--- config.mk ---
export PLATFORM = ihp-sg13g2
export DESIGN_NAME = serial_frame_parser
export DESIGN_NICKNAME = d
export VERILOG_FILES = /design/src/rtl/serial_pkg.sv /design/src/rtl/serial_idle_timer.sv /design/src/rtl/serial_frame_parser.sv
export SDC_FILE = /design/constraint.sdc
export NUM_CORES = 1
export LEC_CHECK = 0
export ABC_AREA = 0
export ABC_CLOCK_PERIOD_IN_PS = 1350
export BUFFER_PORTS_ARGS = -buffer_cell sg13g2_buf_4
export CAP_MARGIN = 30
export CORE_ASPECT_RATIO = 1.1
export CORE_MARGIN = 24
export CORE_UTILIZATION = 52
export CTS_BUF_LIST = sg13g2_buf_4 sg13g2_buf_8 sg13g2_buf_16
export DETAILED_ROUTE_END_ITERATION = 12
export GPL_TIMING_DRIVEN = 0
export PLACE_DENSITY = 0.86
export SLEW_MARGIN = 15
export SYNTH_ARGS = -nofsm -noshare
export SYNTH_HDL_FRONTEND = slang
export SYNTH_HIERARCHICAL = 1
export SYNTH_SLANG_ARGS = --single-unit
--- constraint.sdc ---
create_clock -name CLK -period 1.35 [get_ports CLK]
set_clock_uncertainty 0.2 [all_clocks]
set_input_delay 0.0675 -clock CLK [delete_from_list [all_inputs] [get_ports CLK]]
set_output_delay 0.0675 -clock CLK [all_outputs]
set_load 0.01 [all_outputs]
--- src/rtl/serial_pkg.sv ---
// rtl/serial_pkg.sv - shared constants and state encoding for the serial frame parser
package serial_pkg;

  localparam logic [7:0] SOF_DEFAULT = 8'hAA;

  typedef enum logic [2:0] {
    IDLE,
    S_CMD,
    S_LEN,
    S_PAY,
    S_CSUM
  } state_t;

  localparam logic [1:0] ERR_CSUM = 2'd1;
  localparam logic [1:0] ERR_LEN  = 2'd2;
  localparam logic [1:0] ERR_TMO  = 2'd3;

endpackage

--- src/rtl/serial_idle_timer.sv ---
// rtl/serial_idle_timer.sv - clearable/loadable idle counter with a terminal-count flag
module serial_idle_timer #(
  parameter int TIMEOUT = 500000,
  parameter int CW      = $clog2(TIMEOUT + 1)
) (
  input  logic          CLK,
  input  logic          RST,
  input  logic          clr,
  input  logic          load,
  input  logic [CW-1:0] load_val,
  output logic          tc
);

  logic [CW-1:0] cnt;

  always_ff @(posedge CLK or negedge RST) begin
    if (!RST)      cnt <= '0;
    else if (clr)  cnt <= '0;
    else if (load) cnt <= load_val;
    else           cnt <= cnt + CW'(1);
  end

  assign tc = (cnt == CW'(TIMEOUT - 1));

endmodule

--- src/rtl/serial_frame_parser.sv ---
// rtl/serial_frame_parser.sv - SOF/CMD/LEN/payload/CSUM frame decoder on the FIFO read side
module serial_frame_parser
  import serial_pkg::*;
#(
  parameter int          MAXLEN  = 16,
  parameter int          TIMEOUT = 500000,
  parameter logic [7:0]  SOF     = SOF_DEFAULT,
  parameter int          AW      = (MAXLEN > 1) ? $clog2(MAXLEN) : 1
) (
  input  logic          CLK,
  input  logic          RST,
  input  logic          DATA_RDY,
  input  logic [7:0]    DATA,
  output logic          RD_EN,
  output logic [7:0]    CMD,
  output logic [7:0]    LEN,
  output logic [7:0]    PL_DATA,
  output logic [AW-1:0] PL_ADDR,
  output logic          PL_WE,
  output logic          FRAME_OK,
  output logic          FRAME_ERR,
  output logic [1:0]    ERR_CODE,
  output logic          BUSY
);

  localparam logic [7:0] MAXLEN_B = 8'(MAXLEN);
  localparam int         CW       = $clog2(TIMEOUT + 1);

  state_t        state, state_nx;
  logic          accept, tmo_tc, tmo, last_pay, len_bad;
  logic [7:0]    csum;
  logic [AW-1:0] idx;
  logic          pl_we_d, ok_d, err_d;
  logic [1:0]    code_d;

  // RD_EN doubles as the accept strobe: DATA is captured on the edge that ends it
  assign accept   = RD_EN;
  assign len_bad  = (DATA > MAXLEN_B);
  assign last_pay = (8'(idx) == LEN - 8'd1);
  assign tmo      = tmo_tc & ~accept & (state != IDLE);
  assign BUSY     = (state != IDLE);

  serial_idle_timer #(.TIMEOUT(TIMEOUT), .CW(CW)) u_idle_timer (
    .CLK      (CLK),
    .RST      (RST),
    .clr      (accept | (state == IDLE)),
    .load     (1'b0),
    .load_val ('0),
    .tc       (tmo_tc)
  );

  always_ff @(posedge CLK or negedge RST) begin
    if (!RST) state <= IDLE;
    else      state <= state_nx;
  end

  always_comb begin
    state_nx = state;
    if (accept) begin
      case (state)
        IDLE:    if (DATA == SOF) state_nx = S_CMD;
        S_CMD:   state_nx = S_LEN;
        S_LEN:   begin
          if (len_bad)            state_nx = IDLE;
          else if (DATA == 8'd0)  state_nx = S_CSUM;
          else                    state_nx = S_PAY;
        end
        S_PAY:   if (last_pay) state_nx = S_CSUM;
        S_CSUM:  state_nx = IDLE;
        default: state_nx = IDLE;
      endcase
    end else if (tmo) begin
      state_nx = IDLE;
    end
  end

  always_comb begin
    pl_we_d = 1'b0;
    ok_d    = 1'b0;
    err_d   = 1'b0;
    code_d  = ERR_CODE;
    if (accept) begin
      case (state)
        S_LEN:  if (len_bad) begin err_d = 1'b1; code_d = ERR_LEN; end
        S_PAY:  pl_we_d = 1'b1;
        S_CSUM: begin
          if (DATA == csum) ok_d = 1'b1;
          else begin err_d = 1'b1; code_d = ERR_CSUM; end
        end
        default: ;
      endcase
    end else if (tmo) begin
      err_d  = 1'b1;
      code_d = ERR_TMO;
    end
  end

  always_ff @(posedge CLK or negedge RST) begin
    if (!RST) begin
      RD_EN     <= 1'b0;
      CMD       <= '0;
      LEN       <= '0;
      PL_DATA   <= '0;
      PL_ADDR   <= '0;
      PL_WE     <= 1'b0;
      FRAME_OK  <= 1'b0;
      FRAME_ERR <= 1'b0;
      ERR_CODE  <= '0;
      csum      <= '0;
      idx       <= '0;
    end else begin
      RD_EN     <= DATA_RDY & ~RD_EN;
      PL_WE     <= pl_we_d;
      FRAME_OK  <= ok_d;
      FRAME_ERR <= err_d;
      ERR_CODE  <= code_d;
      if (accept) begin
        case (state)
          IDLE:  csum <= '0;
          S_CMD: begin CMD <= DATA; csum <= DATA; end
          S_LEN: begin LEN <= DATA; csum <= csum ^ DATA; idx <= '0; end
          S_PAY: begin
            PL_DATA <= DATA;
            PL_ADDR <= idx;
            idx     <= idx + AW'(1);
            csum    <= csum ^ DATA;
          end
          default: ;
        endcase
      end
    end
  end

endmodule
==> impl_metrics.json, run 1 <==
{
  "status": "finished with violations",
  "violations": "max-fanout violations, negative setup slack",
  "drv_cap": 0,
  "grt_overflow": 0,
  "wl_metal2_um": 8860,
  "synthCells": 362,
  "power_density_mw_per_mm2": 1060,
  "nets": 528,
  "tritoncts": "done",
  "path_max_fanout": 5,
  "n_tap_cell": 0,
  "setup_viol": 14,
  "ys_top_cells_by_count": "dfrbpq_1 (68), nand2_1 (30), o21ai_1 (28)",
  "endpoint_kind": "register",
  "row_count": 30,
  "pwr-share-clk_pct": 27.3,
  "crit_arrival_ns": 1.63,
  "gp_congestion": 0.505,
  "antenna_found_initial": 0,
  "drive_gt1_share_pct": 26.8,
  "clock-sinks": 68,
  "p_sw_uw": 2500,
  "route.vias.total": 3634,
  "grt_use_total_pct": 8.58,
  "crit_required_ns": 1.48,
  "stdcell_area_mm2": 0.00907,
  "p_int_uw": 7110,
  "p_seq_share_pct": 45.1,
  "dieArea_mm2": 0.0255,
  "path_clk_slew_ns": 0.04,
  "detailed_place_hpwl_um": 9450,
  "drt-initial-drc-count": 461,
  "diodes": 0,
  "die_h_um": 165,
  "cts_made_buffers": 17,
  "swShare_pct": 26.0,
  "yosysMostFrequentCell": "dfrbpq_1",
  "period_share_pct": 111,
  "startpoint_type": "register",
  "grt_pass1_vias": 3307,
  "hp-class": "input pin to register",
  "yosysSeqAreaShare_pct": 51.3,
  "route.detailed.drc": 0,
  "tns_ns": -0.929,
  "io_pins": 46,
  "clock_latency_ns": 0.47,
  "rsz0062_at_grt": "true",
  "drv_fanout": 1,
  "worst_pin_slew_ns": 0.333,
  "synthDistinctLibCells": 35,
  "p_leak_uw": 0.284,
  "preCtsSetupSlack_ns": -0.573,
  "yosysWarnings": 4,
  "place_area_mm2": 0.00745,
  "port_buffers": 44,
  "dr.pass1.iters": 5,
  "fin_ws_ns": -0.143,
  "synth.largest_area_cell": "dfrbpq_1",
  "report.final.slew_viol_count": 0,
  "wl_per_cell_um": 32.1,
  "slew_headroom_pct": 86.7,
  "combinationalPowerShare_pct": 27.6,
  "fin_crit_ns": 1.49,
  "crit_type": "register to register",
  "cts_root_buf": "buf_4",
  "wl_metal3_um": 6360,
  "synth_ff_type": "dfrbpq_1",
  "route.antenna.remaining_nets": 0,
  "dp.cells": 447,
  "final-hold-violation-count": 0,
  "wl_metal4_um": 1780,
  "synth_top_area_share_pct": 51.3,
  "finalNonFillerCells": 530,
  "syn_area_mm2": 0.00650,
  "max_freq_mhz": 670,
  "grt_max_degree": 17,
  "synth_area_leaders": "dfrbpq_1 (51%), mux2_1 (7.5%), o21ai_1 (3.9%)",
  "ir_worst_vdd_mv": 13.9,
  "syn_to_final_growth_pct": 39.6,
  "die_w_um": 155,
  "start_util_pct": 53.8,
  "routed_wl_um": 17000,
  "ys_seq_elements": 68,
  "h-tree-depth": 4,
  "core-area_mm2": 0.0121,
  "power_uw": 9620,
  "cts_buffer_depth": 2,
  "grt_pass1_wl_um": 24000,
  "via_per_inst": 6.86,
  "avgSynthCellArea_um2": 18.0
}
## timing repair
item / in CTS / in global routing
hold buffers: 13 / 1
hold endpoints to repair: 52 / 1
setup endpoints to repair: 63 / 50
resized for setup: 47 / 21
setup buffers: 23 / 15
pin swaps: 11 / 14
## layer usage
layer,GRT usage [%],share of wire [%],up-vias
Metal4,0.807,10,8
Metal5,0,0.13,-
Metal2,24.1,52,1695
Metal1,-,-,1641
Metal3,11.2,37,290
## registers in the layout, indices dropped and copies added (netlist names), 3 cells and up
signal            cells
PL_DATA               8
idx                   4
u_idle_timer/cnt     19
state                 3
CMD                   8
csum                  8
PL_ADDR               4
LEN                   8
## power by group through the flow
stage / clock [uW] / sequential (uW) / combinational (uW)
4_1_cts: 2620 / 4280 / 2470
3_3_place_gp: 0 / 4250 / 2090
3_5_place_dp: 0 / 4280 / 2210
5_1_grt: 2750 / 4400 / 2870
6_report: 2620 / 4340 / 2660
2_1_floorplan: 0 / 4250 / 1240
## critical path, cell delays in order (launching register included)
cell and delay [ns]:
dfrbpq_2 0.20, and4_2 0.20, nand4_1 0.16, nor4_2 0.15
a21oi_2 0.12, a221oi_1 0.14, and2_1 0.13, a21oi_1 0.06
## layout make-up
class,instances,area [um^2]
Sequential cell,68,3360
Fill cell,427,3010
Multi-Input combinational cell,259,2970
Timing Repair Buffer,118,1470
Clock buffer,17,740
Buffer,17,209
Tie cell,20,145
Inverter,16,99.8
Clock inverter,15,81.6
## stage by stage
stage | hold WS [ns] | util, %
detailed placement | 0.0278 | 61.6
finish | 0.0283 | 75.1
global placement | 0.0206 | 60.3
floorplan | -0.0424 | -
global route | 0.0192 | 75.1
CTS | 0.00579 | 73.1
## worst paths after layout
check	from	to	slack (ns)	depth (start not counted)
max	u_idle_timer/cnt[0]	state[0]	-0.14	7
min	DATA[1]	LEN[1]	0.03	3
max reg2reg	u_idle_timer/cnt[0]	state[0]	-0.14	7
min reg2reg	CMD[7]	CMD[7]	0.09	2
max in group asynchronous	RST	u_idle_timer/cnt[7]	0.18	5
min in group asynchronous	RST	u_idle_timer/cnt[4]	0.14	3
## cell families (layout without fill, tap and decap cells)
logic type / count (synthesis) / after routing / synth area share (%)
and+or+nand+nor: 144 / 144 / 21.4
DFF: 68 / 68 / 51.3
AOI/OAI and AO/OA: 64 / 64 / 9.51
buffers and inverters: 34 / 183 / 4.58
muxes: 30 / 30 / 8.46
xor gates and xnor gates: 21 / 21 / 4.69
other: 1 / 20 / 0.112
## layout by cell type, fill, tap and decap left out, types with 12 or more instances in the layout
| master | instances |
|---|---|
| buf_4 | 53 |
| dfrbpq_1 | 52 |
| buf_1 | 43 |
| nand2_1 | 30 |
| o21ai_1 | 28 |
| mux2_1 | 27 |
| inv_1 | 26 |
| tielo | 20 |
| nand2b_1 | 19 |
| a21oi_1 | 17 |
| dfrbpq_2 | 16 |
| buf_2 | 16 |
| buf_16 | 16 |
| xnor2_1 | 15 |
| nand3_1 | 14 |
| dlygate4sd3_1 | 14 |
| nor2_1 | 13 |
| nand4_1 | 12 |
Note: power is estimated with default switching activity, not from simulation.
==> inputs of run 2 (changes only) <==
- SKIP_CTS_REPAIR_TIMING: not set -> 1
==> impl_metrics.json, run 2 (synthesis gave the netlist of run 1 again) <==
{
  "preCtsSetupSlack_ns": -0.573,
  "tritoncts": "done",
  "route.antenna.remaining_nets": 0,
  "r2r-start": "u_idle_timer/cnt[1]",
  "grt_pass1_vias": 3010,
  "grt_overflow": 0,
  "crit_type": "register to register",
  "timing.rr.end": "state[1]",
  "wl_per_cell_um": 31.4,
  "crit_top_cell": "a21oi_1",
  "wl_metal2_um": 8630,
  "nFillCells": 449,
  "status": "finished with violations",
  "clock-sinks": 68,
  "p_leak_uw": 0.282,
  "power_density_mw_per_mm2": 1060,
  "slew_headroom_pct": 86.8,
  "crit_arrival_ns": 1.74,
  "rsz0062_at_grt": "true",
  "syn_to_final_growth_pct": 39.2,
  "ir_worst_vdd_mv": 33.0,
  "grt_use_total_pct": 7.33,
  "clock_latency_ns": 0.46,
  "violations": "max-fanout violations, negative setup slack",
  "path_clk_slew_ns": 0.04,
  "via_per_inst": 6.80,
  "place_area_mm2": 0.00745,
  "h-tree-depth": 4,
  "endpoint_kind": "register",
  "grt_max_degree": 17,
  "drv_fanout": 1,
  "r2r_setup_slack_ns": -0.26,
  "slowest_delay_ns": 0.21,
  "setup_viol": 14,
  "multi_input_area_mm2": 0.00296,
  "cts_root_buf": "buf_4",
  "fin_ws_ns": -0.262,
  "final-hold-violation-count": 0,
  "hold_path_depth": 3,
  "hp-class": "input pin to register",
  "die_w_um": 155,
  "wl_metal4_um": 1510,
  "r2r_cells": 8,
  "antenna_found_initial": 0,
  "startpoint": "u_idle_timer/cnt[1]",
  "final_common_cell": "dfrbpq_1",
  "period_share_pct": 119,
  "crit_required_ns": 1.48,
  "die_h_um": 165,
  "startpoint_type": "register",
  "hp-start": "DATA[3]",
  "path_max_fanout": 5,
  "start_util_pct": 53.8,
  "drv_cap": 0,
  "routed_wl_um": 16600,
  "worst_pin_slew_ns": 0.330,
  "dieArea_mm2": 0.0255,
  "max_freq_mhz": 620,
  "largest-register": "u_idle_timer/cnt",
  "min_to": "PL_DATA[3]",
  "report.final.slew_viol_count": 0,
  "fin_crit_ns": 1.61,
  "core-area_mm2": 0.0121,
  "slowest_stage": "dfrbpq_2",
  "largest_reg_flops": 19,
  "dr.pass1.iters": 5,
  "grt_pass1_wl_um": 20900,
  "route.detailed.drc": 0,
  "final_cell_mix": "dfrbpq_1 (52), buf_4 (49), buf_1 (49)",
  "drive_gt1_share_pct": 25.9,
  "drt-initial-drc-count": 454,
  "cp_cell_sequence": "and4_2, nand4_1, nor4_2, a21oi_2, buf_1, a21oi_1, nor2_1, a21oi_1",
  "io_pins": 46,
  "cts_made_buffers": 17,
  "nets": 526,
  "n_tap_cell": 0,
  "detailed_place_hpwl_um": 9450,
  "stdcell_area_mm2": 0.00905,
  "route.vias.total": 3588,
  "gp_congestion": 0.505,
  "finish.utilization_pct": 74.9,
  "diodes": 0,
  "cts_buffer_depth": 2,
  "port_buffers": 44,
  "row_count": 30,
  "ff_latch_area_mm2": 0.00336,
  "tns_ns": -1.66,
  "wl_metal3_um": 6420
}
[run 2: area by class of cell]
type	instances	share of cell area (%)
sequential	68	37.1
clock buffer	17	8.18
inverter	16	1.20
tie	20	1.60
multi-input combinational	259	32.8
clock inverter	15	0.902
timing repair buffer	115	15.6
buffer	18	2.63
[run 2: worst max-delay path: cells and delay by family, from the launching register on]
kind                   cells  cell delay (ns)
AOI/OAI and AO/OA          3             0.34
and+or+nand+nor            4             0.64
DFF                        1             0.21
buffers and inverters      1             0.10
[run 2: worst max path at each step]
stage / to
finish: state[1]
global route: state[1]
floorplan: ERR_CODE[1]
detailed placement: u_idle_timer/cnt[7]
CTS: u_idle_timer/cnt[7]
global placement: ERR_CODE[1]
[run 2: metrics by stage]
stage               std cells  hold WS [ns]  power (uW)
floorplan                 381       -0.0424        5490
global placement          425        0.0206        6340
detailed placement        447        0.0278        6500
CTS                       479        -0.457        9140
global route              528       0.00688       10000
finish                    528        0.0276        9610
[run 2: where the power goes]
part	total [uW]	internal, uW	switching (uW)
sequential	4330	3840	497
clock	2620	1840	778
combinational	2650	1440	1210
total	9610	7120	2490
[run 2: layer usage]
metal,GRT usage [%],vias up,share of wire (%)
Metal1,-,1638,-
Metal2,20.4,1690,52
Metal3,10.3,258,39
Metal4,0,2,9.1
Metal5,0,-,0.048
==> inputs of run 3 (changes only) <==
- CELL_PAD_IN_SITES_DETAIL_PLACEMENT: not set -> 1
- CELL_PAD_IN_SITES_GLOBAL_PLACEMENT: not set -> 1
- CORE_UTILIZATION: 52 -> 43
- PLACE_DENSITY: 0.86 -> 0.87
==> impl_metrics.json, run 3 (synthesis gave the netlist of run 1 again) <==
{
  "detailed_place_hpwl_um": 10600,
  "fin_ws_ns": -0.235,
  "tritoncts": "done",
  "tns_ns": -1.27,
  "diodes": 0,
  "report.final.slew_viol_count": 0,
  "ir_worst_vdd_mv": 27.4,
  "wl_metal3_um": 7200,
  "row_count": 33,
  "die_h_um": 177,
  "final_cell_mix": "buf_1 (67), dfrbpq_1 (53), buf_4 (49)",
  "place_area_mm2": 0.00746,
  "crit_arrival_ns": 1.71,
  "endpoint_kind": "register",
  "syn_to_final_growth_pct": 41.2,
  "power_uw": 9780,
  "max_freq_mhz": 631,
  "multi_input_area_mm2": 0.00299,
  "gp_congestion": 0.462,
  "wl_metal2_um": 10400,
  "largest_reg_flops": 19,
  "crit_type": "register to register",
  "fin_crit_ns": 1.58,
  "drv_fanout": 1,
  "final-hold-violation-count": 0,
  "h-tree-depth": 4,
  "clock_latency_ns": 0.46,
  "n_tap_cell": 0,
  "route.detailed.drc": 0,
  "clock-sinks": 68,
  "wl_metal4_um": 922,
  "wl_per_cell_um": 34.4,
  "nFillCells": 912,
  "cts_buffer_depth": 2,
  "p_leak_uw": 0.354,
  "r2r_cells": 7,
  "violations": "max-fanout violations, negative setup slack",
  "power_density_mw_per_mm2": 1070,
  "via_per_inst": 6.56,
  "routed_wl_um": 18600,
  "drt-initial-drc-count": 349,
  "cts_root_buf": "buf_4",
  "whs_ns": 0.0201,
  "path_max_fanout": 4,
  "stdcell_area_mm2": 0.00917,
  "grt_use_total_pct": 7.11,
  "route.vias.total": 3555,
  "startpoint_type": "register",
  "setup_viol": 12,
  "die_w_um": 165,
  "drive_gt1_share_pct": 24.7,
  "dr.pass1.iters": 4,
  "worst_pin_slew_ns": 0.333,
  "hold_path_depth": 3,
  "rsz0062_at_grt": "true",
  "status": "finished with violations",
  "final_common_cell": "buf_1",
  "core-area_mm2": 0.0146,
  "cts_made_buffers": 17,
  "crit_required_ns": 1.48,
  "dieArea_mm2": 0.0292,
  "period_share_pct": 117,
  "drv_cap": 0,
  "path_clk_slew_ns": 0.04,
  "antenna_found_initial": 0,
  "hp-class": "input pin to register",
  "grt_pass1_vias": 3144,
  "grt_max_degree": 17,
  "start_util_pct": 44.5,
  "io_pins": 46,
  "port_buffers": 44,
  "grt_overflow": 0,
  "largest-register": "u_idle_timer/cnt",
  "route.antenna.remaining_nets": 0,
  "ff_latch_area_mm2": 0.00336,
  "nets": 540,
  "slew_headroom_pct": 86.7,
  "grt_pass1_wl_um": 23000
}
==> run 3: final timing paths <==
kind                                     startpoint          to  slack (ns)
worst max-delay path            u_idle_timer/cnt[2]    state[1]       -0.23
min in group asynchronous                       RST      idx[3]        0.33
max in group asynchronous                       RST    FRAME_OK        0.29
worst max register to register  u_idle_timer/cnt[2]    state[1]       -0.23
worst min register to register               CMD[7]      CMD[7]        0.11
worst min-delay path                        DATA[5]  PL_DATA[5]        0.02
==> run 3: metal layers <==
metal   share of wire (%)  global-route usage [%]  vias to the layer above
Metal1                  -                       -                     1666
Metal2                 56                    18.9                     1737
Metal3                 39                    10.3                      146
Metal4                5.0                  0.0921                        6
Metal5               0.28                       0                        -
==> run 3: critical path, cell delays in order, from the launching register on <==
cell and delay, ns:
dfrbpq_2 0.20, and4_2 0.22, nand4_1 0.13, nor4_2 0.18, a21oi_2 0.12, a221oi_1 0.17
and2_1 0.17, a21oi_2 0.07
==> run 3: power breakdown <==
part           total (uW)  switching (uW)  internal (uW)
clock network        2620             779           1840
logic                2820            1310           1500
registers            4340             503           3840
==> run 3: final cells by class <==
cell class	instances	area share, %
sequential	68	36.6
multi-input combinational	259	32.6
timing repair buffer	131	17.0
clock buffer	17	8.07
buffer	16	2.12
tie	20	1.58
inverter	16	1.13
clock inverter	15	0.890
==> run 3: per-stage QoR <==
step / instances / utilization, % / setup slack, ns
2_1_floorplan: 381 / - / -0.0208
5_1_grt: 542 / 62.8 / -0.311
6_report: 542 / 62.8 / -0.235
3_3_place_gp: 425 / 49.9 / -0.259
3_5_place_dp: 449 / 51.1 / -0.634
4_1_cts: 481 / 56.7 / -0.635
